The PDK used here is IHP SG13G2 with a modified .lib file: the timing, capacitance and power values were changed, while the .lef, .gds and wire RC files are unchanged. All results below are for the modified .lib, and differ from what the original PDK gives.

<file path="src/rtl/fe_fb_pkg.sv">
// Shared fetch-buffer types: front-end request/response structs, line geometry and fill FSM states.
package fe_fb_pkg;

  localparam int unsigned FB_PA_W        = 32;
  localparam int unsigned FB_ID_W        = 4;
  localparam int unsigned FB_LINE_BYTES  = 32;
  localparam int unsigned FB_NUM_ENTRIES = 4;
  localparam int unsigned FB_OFF_W       = $clog2(FB_LINE_BYTES);

  typedef logic [FB_PA_W-1:0] t_paddr;
  typedef logic [FB_PA_W-FB_OFF_W-1:0] t_fb_line_addr;

  typedef struct packed {
    logic               valid;
    t_paddr             addr;
    logic [FB_ID_W-1:0] id;
  } t_fe_fb_req;

  typedef struct packed {
    logic               valid;
    logic [31:0]        instr;
    t_paddr             pc;
    logic [FB_ID_W-1:0] id;
  } t_fb_fe_rsp;

  typedef enum logic [1:0] {
    FB_IDLE,
    FB_FILL_REQ,
    FB_FILL_WAIT,
    FB_FILL_DROP
  } t_fsm_fb;

endpackage

</file>
<file path="src/rtl/fe_fb_entry.sv">
// One fetch-buffer line: tag, valid bit, line data, fill write port, tag compare and word select.
module fe_fb_entry #(
  parameter int unsigned LINE_BYTES = 32,
  parameter int unsigned TAG_W      = 27,
  parameter int unsigned WSEL_W     = $clog2(LINE_BYTES) - 2
) (
  input  logic                    clk,
  input  logic                    reset,
  input  logic                    flush,
  input  logic                    wr_en,
  input  logic [TAG_W-1:0]        wr_tag,
  input  logic [LINE_BYTES*8-1:0] wr_data,
  input  logic [TAG_W-1:0]        lookup_tag,
  input  logic [WSEL_W-1:0]       word_sel,
  output logic                    hit,
  output logic [31:0]             word
);

  localparam int unsigned NumWords = LINE_BYTES / 4;

  logic                          valid_q;
  logic [TAG_W-1:0]              tag_q;
  logic [NumWords-1:0][31:0]     words_q;

  // Flush wins over a concurrent fill; the top also gates wr_en with flush.
  always_ff @(posedge clk or negedge reset) begin
    if (!reset) begin
      valid_q <= 1'b0;
    end else if (flush) begin
      valid_q <= 1'b0;
    end else if (wr_en) begin
      valid_q <= 1'b1;
    end
  end

  always_ff @(posedge clk) begin
    if (wr_en) begin
      tag_q   <= wr_tag;
      words_q <= wr_data;
    end
  end

  assign hit  = valid_q && (tag_q == lookup_tag);
  assign word = words_q[word_sel];

endmodule

</file>
<file path="src/rtl/fe_fb.sv">
// Fetch buffer: fully-associative line store answering front-end fetches, with a single-fill
// miss engine. Define FB_STATS_EN to add saturating hit/miss/fill/drop counters.
module fe_fb
  import fe_fb_pkg::*;
#(
  parameter int unsigned NUM_ENTRIES = FB_NUM_ENTRIES,
  parameter int unsigned LINE_BYTES  = FB_LINE_BYTES,
  parameter int unsigned PA_W        = FB_PA_W
) (
  input  logic                    clk,
  input  logic                    reset,
  input  t_fe_fb_req              fe_fb_req_fb0,
  output t_fb_fe_rsp              fb_fe_rsp_fb0,
  input  logic                    flush_fb,
  output logic                    fb_mem_req_valid,
  output logic [PA_W-1:0]         fb_mem_req_addr,
  input  logic                    mem_fb_req_ready,
  input  logic                    mem_fb_rsp_valid,
  input  logic [LINE_BYTES*8-1:0] mem_fb_rsp_data
);

  localparam int unsigned OffW  = $clog2(LINE_BYTES);
  localparam int unsigned TagW  = PA_W - OffW;
  localparam int unsigned WselW = OffW - 2;
  localparam int unsigned IdxW  = $clog2(NUM_ENTRIES);

  t_fsm_fb               state_q;
  logic [IdxW-1:0]       rr_ptr_q;
  logic [TagW-1:0]       fill_tag_q;
  logic                  req_valid_q;
  t_fb_fe_rsp            rsp_q;

  logic [TagW-1:0]       req_tag;
  logic [WselW-1:0]      word_sel;
  logic [NUM_ENTRIES-1:0] hits;
  logic [31:0]           words [NUM_ENTRIES];
  logic [31:0]           hit_word;
  logic                  raw_hit;
  logic                  lookup_hit;
  logic                  lookup_miss;
  logic                  fill_wr;

  assign req_tag  = fe_fb_req_fb0.addr[PA_W-1:OffW];
  assign word_sel = fe_fb_req_fb0.addr[OffW-1:2];

  // A fill arriving together with a flush is discarded.
  assign fill_wr = (state_q == FB_FILL_WAIT) && mem_fb_rsp_valid && !flush_fb;

  for (genvar i = 0; i < NUM_ENTRIES; i++) begin : g_entry
    fe_fb_entry #(
      .LINE_BYTES (LINE_BYTES),
      .TAG_W      (TagW),
      .WSEL_W     (WselW)
    ) u_entry (
      .clk        (clk),
      .reset      (reset),
      .flush      (flush_fb),
      .wr_en      (fill_wr && (rr_ptr_q == IdxW'(i))),
      .wr_tag     (fill_tag_q),
      .wr_data    (mem_fb_rsp_data),
      .lookup_tag (req_tag),
      .word_sel   (word_sel),
      .hit        (hits[i]),
      .word       (words[i])
    );
  end

  always_comb begin
    hit_word = '0;
    for (int i = 0; i < NUM_ENTRIES; i++) begin
      if (hits[i]) hit_word = hit_word | words[i];
    end
  end

  assign raw_hit     = |hits;
  assign lookup_hit  = fe_fb_req_fb0.valid && raw_hit && !flush_fb;
  assign lookup_miss = fe_fb_req_fb0.valid && !raw_hit;

  always_ff @(posedge clk or negedge reset) begin
    if (!reset) begin
      rsp_q <= '0;
    end else if (lookup_hit) begin
      rsp_q.valid <= 1'b1;
      rsp_q.instr <= hit_word;
      rsp_q.pc    <= fe_fb_req_fb0.addr;
      rsp_q.id    <= fe_fb_req_fb0.id;
    end else begin
      rsp_q <= '0;
    end
  end

  always_ff @(posedge clk or negedge reset) begin
    if (!reset) begin
      state_q     <= FB_IDLE;
      rr_ptr_q    <= '0;
      fill_tag_q  <= '0;
      req_valid_q <= 1'b0;
    end else begin
      unique case (state_q)
        FB_IDLE: begin
          if (lookup_miss && !flush_fb) begin
            state_q     <= FB_FILL_REQ;
            fill_tag_q  <= req_tag;
            req_valid_q <= 1'b1;
          end
        end
        FB_FILL_REQ: begin
          if (mem_fb_req_ready) begin
            req_valid_q <= 1'b0;
            state_q     <= flush_fb ? FB_FILL_DROP : FB_FILL_WAIT;
          end else if (flush_fb) begin
            req_valid_q <= 1'b0;
            state_q     <= FB_IDLE;
          end
        end
        FB_FILL_WAIT: begin
          if (mem_fb_rsp_valid) begin
            state_q <= FB_IDLE;
            if (!flush_fb) rr_ptr_q <= rr_ptr_q + IdxW'(1);
          end else if (flush_fb) begin
            state_q <= FB_FILL_DROP;
          end
        end
        FB_FILL_DROP: begin
          if (mem_fb_rsp_valid) state_q <= FB_IDLE;
        end
        default: state_q <= FB_IDLE;
      endcase
    end
  end

  assign fb_fe_rsp_fb0    = rsp_q;
  assign fb_mem_req_valid = req_valid_q;
  assign fb_mem_req_addr  = {fill_tag_q, {OffW{1'b0}}};

  a_single_hit : assert property (@(posedge clk) disable iff (!reset) $onehot0(hits));

  // A stray fill beat (e.g. one left over from before a reset) is harmless, so only warn.
  a_rsp_expected : assert property (@(posedge clk) disable iff (!reset)
      mem_fb_rsp_valid |-> (state_q == FB_FILL_WAIT || state_q == FB_FILL_DROP))
    else $warning("fe_fb: fill beat with no fill outstanding ignored");

`ifdef FB_STATS_EN
  logic [31:0] hit_cnt_q, miss_cnt_q, fill_cnt_q, drop_cnt_q, req_cnt_q;

  function automatic logic [31:0] sat_inc(logic [31:0] v, logic en);
    return (en && v != '1) ? v + 32'd1 : v;
  endfunction

  always_ff @(posedge clk or negedge reset) begin
    if (!reset) begin
      hit_cnt_q  <= '0;
      miss_cnt_q <= '0;
      fill_cnt_q <= '0;
      drop_cnt_q <= '0;
      req_cnt_q  <= '0;
    end else begin
      hit_cnt_q  <= sat_inc(hit_cnt_q, lookup_hit);
      miss_cnt_q <= sat_inc(miss_cnt_q, fe_fb_req_fb0.valid && !lookup_hit);
      fill_cnt_q <= sat_inc(fill_cnt_q, fill_wr);
      drop_cnt_q <= sat_inc(drop_cnt_q, (state_q == FB_FILL_DROP) && mem_fb_rsp_valid);
      req_cnt_q  <= sat_inc(req_cnt_q, fe_fb_req_fb0.valid);
    end
  end

  a_stats_sum : assert property (@(posedge clk) disable iff (!reset || req_cnt_q == '1)
      {1'b0, hit_cnt_q} + {1'b0, miss_cnt_q} == {1'b0, req_cnt_q});

  final begin
    $display("fe_fb stats: hit=%0d miss=%0d fill=%0d flush_drop=%0d",
             hit_cnt_q, miss_cnt_q, fill_cnt_q, drop_cnt_q);
  end
`else
`endif

endmodule
</file>
<file path="config.mk">
export PLATFORM = ihp-sg13g2
export DESIGN_NAME = fe_fb
export DESIGN_NICKNAME = d
export VERILOG_FILES = /design/src/rtl/fe_fb_pkg.sv /design/src/rtl/fe_fb_entry.sv /design/src/rtl/fe_fb.sv
export SDC_FILE = /design/constraint.sdc
export NUM_CORES = 1
export LEC_CHECK = 0
export BUFFER_PORTS_ARGS = -buffer_cell sg13g2_buf_2
export CAP_MARGIN = 0
export CORE_MARGIN = 20
export CORE_UTILIZATION = 54
export CTS_CLUSTER_DIAMETER = 80
export DETAILED_ROUTE_END_ITERATION = 6
export LIB_FILES = /design/modified/sg13g2_stdcell_typ_1p20V_25C.lib
export PLACE_DENSITY = 0.84
export SLEW_MARGIN = 25
export SYNTH_ARGS = -nofsm -noshare
export SYNTH_HDL_FRONTEND = slang
export SYNTH_SLANG_ARGS = --single-unit
</file>
<file path="constraint.sdc">
create_clock -name clk -period 1.3 [get_ports clk]
set_input_delay 0.26 -clock clk [delete_from_list [all_inputs] [get_ports clk]]
set_output_delay 0.26 -clock clk [all_outputs]
set_load 0.02 [all_outputs]
</file>
<file path="ihp-sg13g2_excerpts/config.mk">
# Excerpt of ihp-sg13g2/config.mk
# The design's config.mk overrides what is set with ?=.
export DONT_USE_CELLS += \
sg13g2_lgcp_1 \
sg13g2_sighold \
sg13g2_slgcp_1 \
sg13g2_dfrbp_2
export IO_PLACER_V ?= Metal2
export IO_PLACER_H ?= Metal3
export CORE_MARGIN ?= 17.5
export PLACE_DENSITY ?= 0.65
export MIN_ROUTING_LAYER    ?= Metal2
export MAX_ROUTING_LAYER    ?= Metal5
</file>
<file path="ihp-sg13g2_excerpts/tech.lef">
# Excerpt of ihp-sg13g2/lef/sg13g2_tech.lef
LAYER Metal1
  TYPE ROUTING ;
  DIRECTION HORIZONTAL ;
  PITCH 0.42 ;
  WIDTH 0.16 ;
END Metal1
LAYER Metal2
  TYPE ROUTING ;
  DIRECTION VERTICAL ;
  PITCH 0.48 ;
  WIDTH 0.20 ;
END Metal2
LAYER Metal3
  TYPE ROUTING ;
  DIRECTION HORIZONTAL ;
  PITCH 0.42 ;
  WIDTH 0.20 ;
END Metal3
LAYER Metal4
  TYPE ROUTING ;
  DIRECTION VERTICAL ;
  PITCH 0.48 ;
  WIDTH 0.20 ;
END Metal4
LAYER Metal5
  TYPE ROUTING ;
  DIRECTION HORIZONTAL ;
  PITCH 0.42 ;
  WIDTH 0.20 ;
END Metal5
# Excerpt of ihp-sg13g2/lef/sg13g2_stdcell.lef
SITE CoreSite
  CLASS CORE ;
  SIZE 0.48 BY 3.78 ;
END CoreSite
</file>
<file path="ihp-sg13g2_excerpts/setRC.tcl">
# Excerpt of ihp-sg13g2/setRC.tcl
# kohm/um and pF/um, for estimates until the routed wires are extracted.
set_layer_rc -layer Metal2 -resistance 2.53519E-03 -capacitance 1.69121E-04
set_layer_rc -layer Metal3 -resistance 1.54329E-03 -capacitance 1.82832E-04
set_layer_rc -layer Metal4 -resistance 6.31424E-04 -capacitance 1.66454E-04
set_layer_rc -layer Metal5 -resistance 6.84051E-04 -capacitance 8.57431E-05
set_wire_rc -signal -resistance 2.07259E-03 -capacitance 1.73072E-04
set_wire_rc -clock -resistance 2.48603E-03 -capacitance 1.44812E-04
</file>
<file path="ihp-sg13g2_excerpts/modified/cells.lib">
/* modified .lib (not the original values) */
/* Excerpt of the modified library that the flow read. It holds, for a selection of cell families,
   the type with the most instances after synthesis. It also covers part of the worst setup path
   after layout. Some of that path's arcs have their delay table, with only the index points near
   the path's slews and loads. Where several tables fit an arc's edges, the slowest sets its delay;
   tables that set no delay on this path are left out. Further tables are examples, with their first
   few index points only. Everything else is left out. */
/* /design/modified/sg13g2_stdcell_typ_1p20V_25C.lib (modified) */
library (sg13g2_stdcell_typ_1p20V_25C) {
  delay_model : table_lookup;
  capacitive_load_unit (1,pf);
  leakage_power_unit : "1pW";
  time_unit : "1ns";
  voltage_unit : "1V";
  nom_voltage : 1.2;
  power_lut_template (POWER_7x7ds1) {
    variable_1 : input_transition_time;
    variable_2 : total_output_net_capacitance;
  }
  lu_table_template (TIMING_DELAY_7x7ds1) {
    variable_1 : input_net_transition;
    variable_2 : total_output_net_capacitance;
  }
  power_lut_template (passive_POWER_7x1ds1) {
    variable_1 : input_transition_time;
  }
  cell (sg13g2_a22oi_1) {
    area : 10.8486;
    cell_leakage_power : 145.808;
    pin (Y) {
      direction : "output";
      function : "!((A1*A2)+(B1*B2))";
      timing () {
        related_pin : "B2";
        timing_sense : negative_unate;
        timing_type : combinational;
        when : "(A1 * !A2)";
        cell_fall (TIMING_DELAY_7x7ds1) {
          index_1 ("0.0186, 0.0966, 0.174");
          index_2 ("0.001, 0.0234, 0.039");
          values ( \
            "0.038409, 0.142644, 0.213716", \
            "0.0664338, 0.189165, 0.261005", \
            "0.0823385, 0.229245, 0.305635" \
          );
        }
      }
    }
    pin (A1) {
      direction : "input";
      capacitance : 0.00353812;
      rise_capacitance : 0.00351185;
      fall_capacitance : 0.00356438;
    }
    pin (A2) {
      direction : "input";
      capacitance : 0.00352909;
      rise_capacitance : 0.00358765;
      fall_capacitance : 0.00347054;
    }
    pin (B1) {
      direction : "input";
      capacitance : 0.00346317;
      rise_capacitance : 0.00361956;
      fall_capacitance : 0.0033068;
    }
    pin (B2) {
      direction : "input";
      capacitance : 0.00343754;
      rise_capacitance : 0.00350982;
      fall_capacitance : 0.00336528;
    }
  }
  cell (sg13g2_and4_1) {
    area : 14.5152;
    cell_leakage_power : 199.001;
    pin (X) {
      direction : "output";
      function : "(A*B*C*D)";
      timing () {
        related_pin : "A";
        timing_sense : positive_unate;
        timing_type : combinational;
        cell_rise (TIMING_DELAY_7x7ds1) {
          index_1 ("0.0186, 0.0966");
          index_2 ("0.001, 0.0234, 0.039");
          values ( \
            "0.100129, 0.173052, 0.213152", \
            "0.126597, 0.200123, 0.240152" \
          );
        }
      }
    }
    pin (A) {
      direction : "input";
      capacitance : 0.00236977;
      rise_capacitance : 0.0023564;
      fall_capacitance : 0.00238314;
    }
    pin (B) {
      direction : "input";
      capacitance : 0.00249579;
      rise_capacitance : 0.00253026;
      fall_capacitance : 0.00246131;
    }
    pin (C) {
      direction : "input";
      capacitance : 0.00249119;
      rise_capacitance : 0.00253497;
      fall_capacitance : 0.00244741;
    }
    pin (D) {
      direction : "input";
      capacitance : 0.00249915;
      rise_capacitance : 0.00255237;
      fall_capacitance : 0.00244592;
    }
  }
  cell (sg13g2_buf_8) {
    area : 23.5872;
    cell_leakage_power : 554.152;
    pin (X) {
      direction : "output";
      function : "A";
      timing () {
        related_pin : "A";
        timing_sense : positive_unate;
        timing_type : combinational;
        cell_rise (TIMING_DELAY_7x7ds1) {
          index_1 ("0.0186, 0.0966, 0.174");
          index_2 ("0.001, 0.1872, 0.312");
          values ( \
            "0.0553117, 0.127424, 0.170852", \
            "0.0927417, 0.166018, 0.209299", \
            "0.117093, 0.192313, 0.235501" \
          );
        }
      }
      internal_power () {
        related_pin : "A";
        rise_power (POWER_7x7ds1) {
          index_1 ("0.0186, 0.0966, 0.174");
          index_2 ("0.001, 0.1872, 0.312");
          values ( \
            "0.0254651, 0.0283776, 0.0285249", \
            "0.0249635, 0.0269788, 0.0276756", \
            "0.025277, 0.026557, 0.0267161" \
          );
        }
      }
    }
    pin (A) {
      direction : "input";
      capacitance : 0.00950802;
      rise_capacitance : 0.00966682;
      fall_capacitance : 0.00934922;
    }
  }
  cell (sg13g2_dfrbpq_1) {
    area : 48.9888;
    cell_leakage_power : 536.042;
    pin (Q) {
      direction : "output";
      function : "IQ";
      timing () {
        related_pin : "CLK";
        timing_sense : non_unate;
        timing_type : rising_edge;
        cell_fall (TIMING_DELAY_7x7ds1) {
          index_1 ("0.0186, 0.0966, 0.174");
          index_2 ("0.001, 0.0234");
          values ( \
            "0.138857, 0.188206", \
            "0.172705, 0.222168", \
            "0.195459, 0.244896" \
          );
        }
      }
    }
    pin (CLK) {
      direction : "input";
      capacitance : 0.00354519;
      rise_capacitance : 0.00380077;
      fall_capacitance : 0.00324701;
      internal_power () {
        rise_power (passive_POWER_7x1ds1) {
          index_1 ("0.0186, 0.0966");
          values ( \
            "0.0134771, 0.0130058" \
          );
        }
      }
    }
    pin (D) {
      direction : "input";
      capacitance : 0.00181711;
      rise_capacitance : 0.0018042;
      fall_capacitance : 0.00183004;
    }
    pin (RESET_B) {
      direction : "input";
      capacitance : 0.00651092;
      rise_capacitance : 0.00652364;
      fall_capacitance : 0.00650033;
    }
    ff (IQ,IQN) {
      clear : "RESET_B'";
      clocked_on : "CLK";
      next_state : "D";
    }
  }
  cell (sg13g2_inv_1) {
    area : 5.4432;
    cell_leakage_power : 78.754;
    pin (Y) {
      direction : "output";
      function : "!(A)";
      timing () {
        related_pin : "A";
        timing_sense : negative_unate;
        timing_type : combinational;
        cell_rise (TIMING_DELAY_7x7ds1) {
          index_1 ("0.0186, 0.0966, 0.174");
          index_2 ("0.001, 0.0234, 0.039");
          values ( \
            "0.0160405, 0.0662196, 0.0999469", \
            "0.0310701, 0.0993556, 0.134427", \
            "0.0385783, 0.125603, 0.164765" \
          );
        }
      }
    }
    pin (A) {
      direction : "input";
      capacitance : 0.00275275;
      rise_capacitance : 0.00280243;
      fall_capacitance : 0.00270308;
    }
  }
  cell (sg13g2_mux2_1) {
    area : 18.144;
    cell_leakage_power : 332.558;
    pin (X) {
      direction : "output";
      function : "(!S*A0)+(S*A1)";
      timing () {
        related_pin : "A0";
        timing_sense : positive_unate;
        timing_type : combinational;
        cell_rise (TIMING_DELAY_7x7ds1) {
          index_1 ("0.0186, 0.0966");
          index_2 ("0.001, 0.0234");
          values ( \
            "0.0832059, 0.157582", \
            "0.120608, 0.195335" \
          );
        }
      }
      internal_power () {
        related_pin : "S";
        rise_power (POWER_7x7ds1) {
          index_1 ("0.0186, 0.0966, 0.174");
          index_2 ("0.001, 0.0234");
          values ( \
            "0.011346, 0.0118217", \
            "0.0112318, 0.0116834", \
            "0.0111928, 0.0115559" \
          );
        }
      }
    }
    pin (A0) {
      direction : "input";
      capacitance : 0.00300299;
      rise_capacitance : 0.00304885;
      fall_capacitance : 0.00295713;
    }
    pin (A1) {
      direction : "input";
      capacitance : 0.00311538;
      rise_capacitance : 0.00316105;
      fall_capacitance : 0.00306971;
    }
    pin (S) {
      direction : "input";
      capacitance : 0.00545433;
      rise_capacitance : 0.00550432;
      fall_capacitance : 0.00540435;
    }
  }
  cell (sg13g2_nand4_1) {
    area : 10.8864;
    cell_leakage_power : 85.1618;
    pin (Y) {
      direction : "output";
      function : "!(A*B*C*D)";
      timing () {
        related_pin : "B";
        timing_sense : negative_unate;
        timing_type : combinational;
        cell_fall (TIMING_DELAY_7x7ds1) {
          index_1 ("0.0186, 0.0966, 0.174");
          index_2 ("0.001, 0.0234");
          values ( \
            "0.0519929, 0.181915", \
            "0.0708863, 0.205294", \
            "0.0843413, 0.227464" \
          );
        }
      }
    }
    pin (A) {
      direction : "input";
      capacitance : 0.00318684;
      rise_capacitance : 0.00322174;
      fall_capacitance : 0.00315193;
    }
    pin (B) {
      direction : "input";
      capacitance : 0.00334148;
      rise_capacitance : 0.00344875;
      fall_capacitance : 0.0032342;
    }
    pin (C) {
      direction : "input";
      capacitance : 0.00336227;
      rise_capacitance : 0.00348365;
      fall_capacitance : 0.00324089;
    }
    pin (D) {
      direction : "input";
      capacitance : 0.00332927;
      rise_capacitance : 0.00346461;
      fall_capacitance : 0.00319394;
    }
  }
  cell (sg13g2_nor3_1) {
    area : 9.072;
    cell_leakage_power : 112.199;
    pin (Y) {
      direction : "output";
      function : "!(A+B+C)";
    }
    pin (A) {
      direction : "input";
      capacitance : 0.00322175;
      rise_capacitance : 0.00317804;
      fall_capacitance : 0.00326545;
    }
    pin (B) {
      direction : "input";
      capacitance : 0.00323382;
      rise_capacitance : 0.00322354;
      fall_capacitance : 0.00324411;
    }
    pin (C) {
      direction : "input";
      capacitance : 0.00310167;
      rise_capacitance : 0.00318451;
      fall_capacitance : 0.00301883;
    }
  }
  cell (sg13g2_nor4_2) {
    area : 21.7728;
    pin (Y) {
      direction : "output";
      function : "!(A+B+C+D)";
      timing () {
        related_pin : "A";
        timing_sense : negative_unate;
        timing_type : combinational;
        cell_rise (TIMING_DELAY_7x7ds1) {
          index_1 ("0.0186, 0.0966");
          index_2 ("0.001, 0.0468");
          values ( \
            "0.0856271, 0.297308", \
            "0.105228, 0.317332" \
          );
        }
      }
    }
    pin (A) {
      direction : "input";
      capacitance : 0.006162;
      rise_capacitance : 0.00609081;
      fall_capacitance : 0.00623318;
    }
    pin (B) {
      direction : "input";
      capacitance : 0.00611736;
      rise_capacitance : 0.0060988;
      fall_capacitance : 0.00613592;
    }
    pin (C) {
      direction : "input";
      capacitance : 0.0060691;
      rise_capacitance : 0.00609916;
      fall_capacitance : 0.00603905;
    }
    pin (D) {
      direction : "input";
      capacitance : 0.00592135;
      rise_capacitance : 0.00611899;
      fall_capacitance : 0.00572371;
    }
  }
  cell (sg13g2_o21ai_1) {
    area : 9.072;
    cell_leakage_power : 84.8488;
    pin (Y) {
      direction : "output";
      function : "!((A1+A2)*B1)";
      timing () {
        related_pin : "A1";
        timing_sense : negative_unate;
        timing_type : combinational;
        cell_rise (TIMING_DELAY_7x7ds1) {
          index_1 ("0.0186, 0.0966, 0.174");
          index_2 ("0.001, 0.0234");
          values ( \
            "0.0561469, 0.187847", \
            "0.0800926, 0.215067", \
            "0.0956626, 0.238363" \
          );
        }
      }
    }
    pin (A1) {
      direction : "input";
      capacitance : 0.00424815;
      rise_capacitance : 0.00436487;
      fall_capacitance : 0.00413144;
    }
    pin (A2) {
      direction : "input";
      capacitance : 0.00420916;
      rise_capacitance : 0.0044447;
      fall_capacitance : 0.00397361;
    }
    pin (B1) {
      direction : "input";
      capacitance : 0.00404413;
      rise_capacitance : 0.00415752;
      fall_capacitance : 0.00393075;
    }
  }
  cell (sg13g2_or2_1) {
    area : 9.072;
    cell_leakage_power : 116.044;
    pin (X) {
      direction : "output";
      function : "(A+B)";
      timing () {
        related_pin : "A";
        timing_sense : positive_unate;
        timing_type : combinational;
        cell_rise (TIMING_DELAY_7x7ds1) {
          index_1 ("0.0186, 0.0966, 0.174");
          index_2 ("0.001, 0.0234");
          values ( \
            "0.0400204, 0.0868621", \
            "0.0664066, 0.11362", \
            "0.0834229, 0.131253" \
          );
        }
      }
    }
    pin (A) {
      direction : "input";
      capacitance : 0.00278969;
      rise_capacitance : 0.00277901;
      fall_capacitance : 0.00280035;
    }
    pin (B) {
      direction : "input";
      capacitance : 0.00259575;
      rise_capacitance : 0.00265432;
      fall_capacitance : 0.00253716;
    }
  }
  cell (sg13g2_tiehi) {
    area : 7.2576;
    cell_leakage_power : 47.6142;
    pin (L_HI) {
      direction : "output";
      function : "1";
    }
  }
  cell (sg13g2_xor2_1) {
    area : 14.5152;
    cell_leakage_power : 216.236;
    pin (X) {
      direction : "output";
      function : "(A^B)";
      timing () {
        related_pin : "B";
        timing_sense : positive_unate;
        timing_type : combinational;
        when : "!A";
        cell_fall (TIMING_DELAY_7x7ds1) {
          index_1 ("0.0186, 0.0966");
          index_2 ("0.001, 0.0234");
          values ( \
            "0.0518173, 0.0908006", \
            "0.0717939, 0.111702" \
          );
        }
      }
    }
    pin (A) {
      direction : "input";
      capacitance : 0.00580272;
      rise_capacitance : 0.00587179;
      fall_capacitance : 0.00573365;
    }
    pin (B) {
      direction : "input";
      capacitance : 0.00518697;
      rise_capacitance : 0.00526894;
      fall_capacitance : 0.00510499;
    }
  }
}
</file>
The following results are with the modified .lib, not the original.
======== After elaboration in Yosys (flattened, before gate mapping) ========
Index checks and enable logic that the tools add are counted.
storage, ports and cells
  logic and storage cells ................. 129
  register bits ........................... 1237
  input bits .............................. 298
cells by class
  magnitude comparators ................... 1
  reduce and logical (&&, ||, !) cells .... 28
  bitwise gates (word level) .............. 4
  $add $sub $neg .......................... 1
  equality and inequality tests ........... 14
  mux-type cells .......................... 33
operator list
  kind                 number
  $bmux 32 s3          4
  $mux 32              8
  $eq 27x27->1         4
  $or 32x32->32        3
  $mux 69              1
  $logic_and 1x1->1    14
  $mux 1               12
  $mux 2               6
  $reduce_bool 2->1    5
  $eq 2x2->1 const B   4
  $pmux 2 s4           1
  $ne 3x3->1 const B   2
  $reduce_and 3->1     2
  $eq 2x1->1 const B   2
  $logic_not 2->1      2
  $lt 3x4->1 const B   1
  $ne 2x2->1 const B   2
  $reduce_and 4->1     1
  $reduce_or 4->1      1
  $add 2x1->2 const B  1
  $logic_not 1->1      2
  $pmux 1 s2           1
  $reduce_and 2->1     1
  $not 1->1            1

======== Logic depth before layout (Yosys ltp) ========
  depth in word-level cells ............... 10
  gate-level depth with buffers ........... 11
  gate-level depth less buffers ........... 6

======== Cells and area by module ========
Synthesis repeated with hierarchy kept, for this count alone.
unflattened totals
  cell total of the unflattened synthesis .. 3334
  area total of the unflattened synthesis .. 102505.7 µm²
by module, submodules not included
  module       area each (µm²)  cells an instance  instances  sequential area each (µm²)
  fe_fb_entry  23763.2          752                4          13912.8
  fe_fb        7453.0           326                1          4947.9

======== Worst setup path before layout ========
Ideal clock, no wire load.
  path kind ............................... input -> register
  start ................................... in fe_fb_req_fb0[34] (netlist name)
  end ..................................... reg fill_tag_q[10]
  path slack .............................. -0.026 ns
  cell stages on the path ................. 10
  required time ........................... 1.189 ns
  data arrival time ....................... 1.215 ns
  buffers on the path ..................... 4
  cells stage by stage .................... buf_4 xor2_1 nor4_2 nand4_1 nor4_2 buf_8 or4_2 buf_16 buf_16 mux2_1
between the ends
  longest elaborated chain between the ends .. 7
  elaborated cells between the ends (all ways) .. 13
  classes of those cells .................. eq/ne: 4; reduce/logical: 9
ends and longest elaborated chain
  item                          line               text
  start: declaration            fe_fb.sv:12        input t_fe_fb_req fe_fb_req_fb0,
  $eq 27x27->1                  fe_fb_entry.sv:43  assign hit = valid_q && (tag_q == lookup_tag);
  $logic_and 1x1->1             fe_fb_entry.sv:43
  $reduce_or 4->1 *             fe_fb.sv:75        assign raw_hit = |hits;
  $logic_not 1->1 *             fe_fb.sv:77        assign lookup_miss = fe_fb_req_fb0.valid && !raw_hit;
  $logic_and 1x1->1 *           fe_fb.sv:77
  $logic_and 1x1->1 *           fe_fb.sv:101       if (lookup_miss && !flush_fb) begin
  $reduce_and 2->1 (no line) *  -
  end signal: assignment        fe_fb.sv:103       fill_tag_q <= req_tag;
  end: declaration              fe_fb.sv:29        logic [TagW-1:0] fill_tag_q;
Mark *: on every way between the ends. The rest lies on a longest branch, timed or not.
A chain may end at the register's enable or synchronous reset.

======== Worst setup path after layout ========
  start ................................... reg g_entry[0].u_entry.tag_q[15]
  end ..................................... reg rsp_q (netlist bit fb_fe_rsp_fb0[50])
between the ends
  longest elaborated chain between the ends .. 10
  elaborated cells between the ends (all ways) .. 13
  classes of those cells .................. eq/ne: 1; mux: 5; bitwise: 3; reduce/logical: 4
ends and longest elaborated chain
  item                      line               text
  start: declaration        fe_fb_entry.sv:22  logic [TAG_W-1:0] tag_q;
  start signal: assignment  fe_fb_entry.sv:38  tag_q <= wr_tag;
  $eq 27x27->1 *            fe_fb_entry.sv:43
  $logic_and 1x1->1 *       fe_fb_entry.sv:43
  $mux 32                   fe_fb.sv:71        if (hits[i]) hit_word = hit_word | words[i];
  $or 32x32->32             fe_fb.sv:71
  $mux 32                   fe_fb.sv:71
  $or 32x32->32             fe_fb.sv:71
  $mux 32                   fe_fb.sv:71
  $or 32x32->32             fe_fb.sv:71
  $mux 32                   fe_fb.sv:71
  $mux 69 *                 fe_fb.sv:82        end else if (lookup_hit) begin
  end: declaration          fe_fb.sv:31        t_fb_fe_rsp rsp_q;
Marks and branches as above.

======== Cells and area after synthesis, for the excerpt's cell types ========
cells by type
  cell                           number  area (µm²)
  mux2_1                         1287    23351.3
  dfrbpq_1                       1237    60599.1
  buf_8                          120     2830.5
  xor2_1                         70      1016.1
  a22oi_1                        64      694.3
  inv_1                          43      234.1
  nor3_1                         37      335.7
  nand4_1                        13      141.5
  nor4_2                         9       196.0
  o21ai_1                        6       54.4
  or2_1                          2       18.1
  and4_1                         1       14.5
  tiehi                          1       7.3
  types not in the excerpt (19)  558     13700.5
  all cells                      3448    103193.4

======== Cell delays on the worst setup path of the routed design ========
With extracted wires. A load is pins plus wire; the timer also models wire resistance, so a delay can differ from the table's value at that load.
launch
  path kind ............................... register -> register
  clock arrival at the launching flip-flop .. 0.4211 ns
arcs
  cell      arc       edge in and out  wire delay to the input (ns)  input slew (ns)  load capacitance (pF)  cell delay (ns)
  dfrbpq_1  CLK -> Q  rise -> fall     0.0000                        0.0271           0.0128                 0.1685
  xor2_1    B -> X    fall -> fall     0.0002                        0.0429           0.0140                 0.0806
  nor4_2    A -> Y    fall -> rise     0.0003                        0.0646           0.0198                 0.1838
  nand4_1   B -> Y    rise -> fall     0.0006                        0.1685           0.0137                 0.1641
  nor4_2    D -> Y    fall -> rise     0.0003                        0.1384           0.0152                 0.1418
  buf_8     A -> X    rise -> rise     0.0002                        0.1467           0.0568                 0.1304
  buf_16    A -> X    rise -> rise     0.0008                        0.0443           0.0979                 0.0841
  buf_8     A -> X    rise -> rise     0.0085                        0.0403           0.0358                 0.0790
  a22oi_1   B2 -> Y   rise -> fall     0.0005                        0.0307           0.0121                 0.0959
  a221oi_1  B2 -> Y   fall -> rise     0.0002                        0.1046           0.0098                 0.2419
end of the path
  data arrival time ....................... 1.8028 ns
  required time ........................... 1.5636 ns
  path slack .............................. -0.2392 ns

The following results are with the modified .lib, not the original.
==> impl_results.md <==
* WP data required at 1560 ps
* Antenna viol nets, final at 0
* Min-Delay Endpoint: g_entry[0].u_entry.words_q[225]
* Total Routing Usage GR at 12.7%
* Site Rows at 114
* Final core utilization at 73.4%
* Tapcells at 0
* TritonCTS Sinks at 1237
* Max Slew Vio Count at 0
* Period Utilization, post-route at 118%
* Core footprint at 188000 um^2
* Initial antenna violation count at 3
* Synthesized area at 103000 um^2
* Crit Path Max Fanout at 7
* Max Cap Viol at 0
* Top-area cell type share of the netlist area at 58.7%
* Reg-to-reg endpoint: fb_fe_rsp_fb0[50]
* Critical Path End Type: flip-flop
* First DRT Iteration DRCs at 2458
* Hold_sp: mem_fb_rsp_data[225]
* Avg Inst Size Synth at 29.9 um^2
* Skew-Pair Late Insertion Delay at 430 ps
* Static leakage at 4.17 uW
* Max-fanout violation count at 1
* Chip width at 477 um
* Leading area contributor after synthesis: dfrbpq_1
* Synth top area cells: dfrbpq_1 (59%), mux2_1 (23%), mux4_1 (9.5%), buf_8 (2.7%), buf_4 (1.3%)
* Worst R2R Setup Slack at -240 ps
* Post-synth cell types at 32
* Clock slew at reported path FFs at 30 ps
* Area growth, synth to finish at 33.8%
* IO Port Bufs at 394
* Most used DFF post-synth: dfrbpq_1
* Worst rel slew slack at 84.2%
* RSZ-0062 raised after global routing: true
* CTS tree: done
* Synth Instances at 3448
* DRC Markers at 0
* Starting Density at 54.8%
* Reg2reg start: g_entry[0].u_entry.tag_q[15]
* Setup Skew at 10.4 ps
* Via/cell ratio at 6.37
* Buffer depth of the longest clock path at 4
* Number of nets in the layout at 6121
* Fmax at 650 MHz
* Worst slew pin tran at 396 ps
* Critical Path Max Stage Delay at 240 ps
* Dpl ws at -532 ps
* Total wire length at 239 mm
* Failing checks: max-fanout violations, negative setup slack
* Ant diodes at 0
* Worst setup SP type: flip-flop
* Maximum vdd drop at 21700 uV
* Worst setup margin at -239 ps
* Hold violation count in the final report at 0
* Outcome: finished, violations left
* Critical path class: flip-flop to flip-flop
* Reg2Reg Depth at 9
* H-Tree Depth at 5
* Gr ovfl total at 0
* Worst path slowest cell: a221oi_1
* CP arrival at 1800 ps
* Vias in the first global route at 38800
* Routability cong. at 0.536
* I/O pins at 400
* Register Area at 60600 um^2
* CP delay by family, top: simple AND/OR/NAND/NOR gates
* Power per cell area at 1120 nW/um^2
* CTS Buf Count at 209
* Cells along the critical path: xor2_1 > nor4_2 > nand4_1 > nor4_2 > buf_8 > buf_16 > buf_8 > a22oi_1 > a221oi_1
* HP Class: input pin to flip-flop
* Synth top cells by count: mux2_1 (1287), dfrbpq_1 (1237), mux4_1 (256)
* Worst Hold Path Cells at 2
* Most frequent cell after synthesis: mux2_1
* Routed len/inst at 40.9 um
* Sequential area share after synthesis at 58.7%
* Multi-input gate area at 37400 um^2
* Pin count of the biggest net entering global routing at 17
* Synthesis-stage register bit count at 1237
* Yosys warning count at 1
* DIE AREA at 228000 um^2
* 1st-pass router iterations at 5
* First-pass GRT wire length at 333 mm
* Setup Viol. Count Final at 155
* Clock root cell: buf_16
* Routed vias at 37200
* Worst Path Buf+Inv at 3
* DP Wirelength at 157 mm
* Die H at 477 um
* Min Tclk post-route at 1540 ps
* Share of cells above drive strength 1 at 19.9%
* Setup TNS at -13740 ps
* Filler Cell Count at 6225
## cell usage in the layout, fill, tap and decap left out, drive strengths merged
cell type    instances
or2                  2
mux4               256
or4                  2
nand3                2
nor3                39
buf               1292
and4                 1
nor2b                2
nor2                 5
nor4                22
a21oi                2
mux2              1287
o21ai                6
tiehi             1132
a221oi              33
xor2                70
tielo                5
a22oi               64
nand3b               2
dfrbpq            1237
inv                 47
nand4               13
nand2                7
xnor2               40
dlygate4sd3        264
## layer usage
layer / wire length [um] / share of wire (%) / track usage [%] / vias to the layer above
Metal1: - / - / - / 17700
Metal2: 134000 / 56 / 33.5 / 18200
Metal3: 93700 / 39 / 18.3 / 1181
Metal4: 10700 / 4.5 / 0.614 / 10
Metal5: 75 / 0.031 / 0 / -
## cells by family (layout without fill, tap and decap cells)
family | after synthesis | in the layout | share of synthesized area, %
and+or+nand+nor | 97 | 97 | 1.03
other | 2 | 1137 | 0.0141
buffers and inverters | 354 | 1603 | 5.40
AOI/OAI and AO/OA | 105 | 105 | 1.21
xor gates and xnor gates | 110 | 110 | 1.55
DFF | 1237 | 1237 | 58.7
muxes | 1543 | 1543 | 32.1
## registers in the layout, summed over array words and instances (netlist names)
| signal | count |
|---|---|
| g_entry.u_entry.words_q | 1024 |
| g_entry.u_entry.tag_q | 108 |
| fb_fe_rsp_fb0 | 69 |
| fill_tag_q | 27 |
| g_entry.u_entry.valid_q | 4 |
| rr_ptr_q | 2 |
| state_q | 2 |
| fb_mem_req_valid | 1 |
## report_power, final
part	switching [uW]	total (uW)	internal, uW
clock	13700	30300	16600
combinational	8370	25600	17300
sequential	7390	98200	90800
## timing repair
action                                 CTS  global route
pin swaps                               33            46
setup buffers                           22            75
gates resized for setup                204           181
setup endpoints to repair              414          1033
hold buffers                           262             2
endpoints found under the hold margin  906             2
## per-stage QoR
| step | total power, uW | cell area [um^2] | std cells | hold WS [ps] |
|---|---|---|---|---|
| floorplan | 115000 | 111000 | 4583 | 239 |
| global placement | 120000 | 119000 | 5257 | 251 |
| detailed placement | 121000 | 119000 | 5258 | 257 |
| CTS | 152000 | 135000 | 5761 | 0.384 |
| global route | 158000 | 138000 | 5832 | 2.25 |
| finish | 154000 | 138000 | 5832 | 88.7 |
## layout make-up
cell class | count | share of cell area, %
Sequential cell | 1237 | 43.9
Multi-Input combinational cell | 1855 | 27.1
Clock inverter | 4 | 0.0473
Timing Repair Buffer | 1340 | 15.8
Clock buffer | 216 | 7.03
Inverter | 43 | 0.171
Tie cell | 1137 | 5.98
## worst max-delay path by stage
| stage | from | endpoint | slack [ps] | cells past startpoint |
|---|---|---|---|---|
| 4_1_cts | g_entry[1].u_entry.tag_q[8] | fb_fe_rsp_fb0[55] | -210 | 9 |
| 2_1_floorplan | fe_fb_req_fb0[17] | fill_tag_q[10] | -20 | 10 |
| 3_5_place_dp | fe_fb_req_fb0[7] | fb_fe_rsp_fb0[51] | -530 | 9 |
| 5_1_grt | g_entry[0].u_entry.tag_q[15] | fb_fe_rsp_fb0[55] | -330 | 9 |
| 3_3_place_gp | fe_fb_req_fb0[6] | fb_fe_rsp_fb0[61] | -470 | 8 |
| 6_report | g_entry[0].u_entry.tag_q[15] | fb_fe_rsp_fb0[50] | -240 | 9 |
## worst register-to-register path, stage delays in order (launching register included)
cell and delay [ps]:
dfrbpq_1 170, xor2_1 80, nor4_2 180, nand4_1 160, nor4_2 140, buf_8 130, buf_16 80, buf_8 90
a22oi_1 100, a221oi_1 240
(Power assumes the default switching activity.)
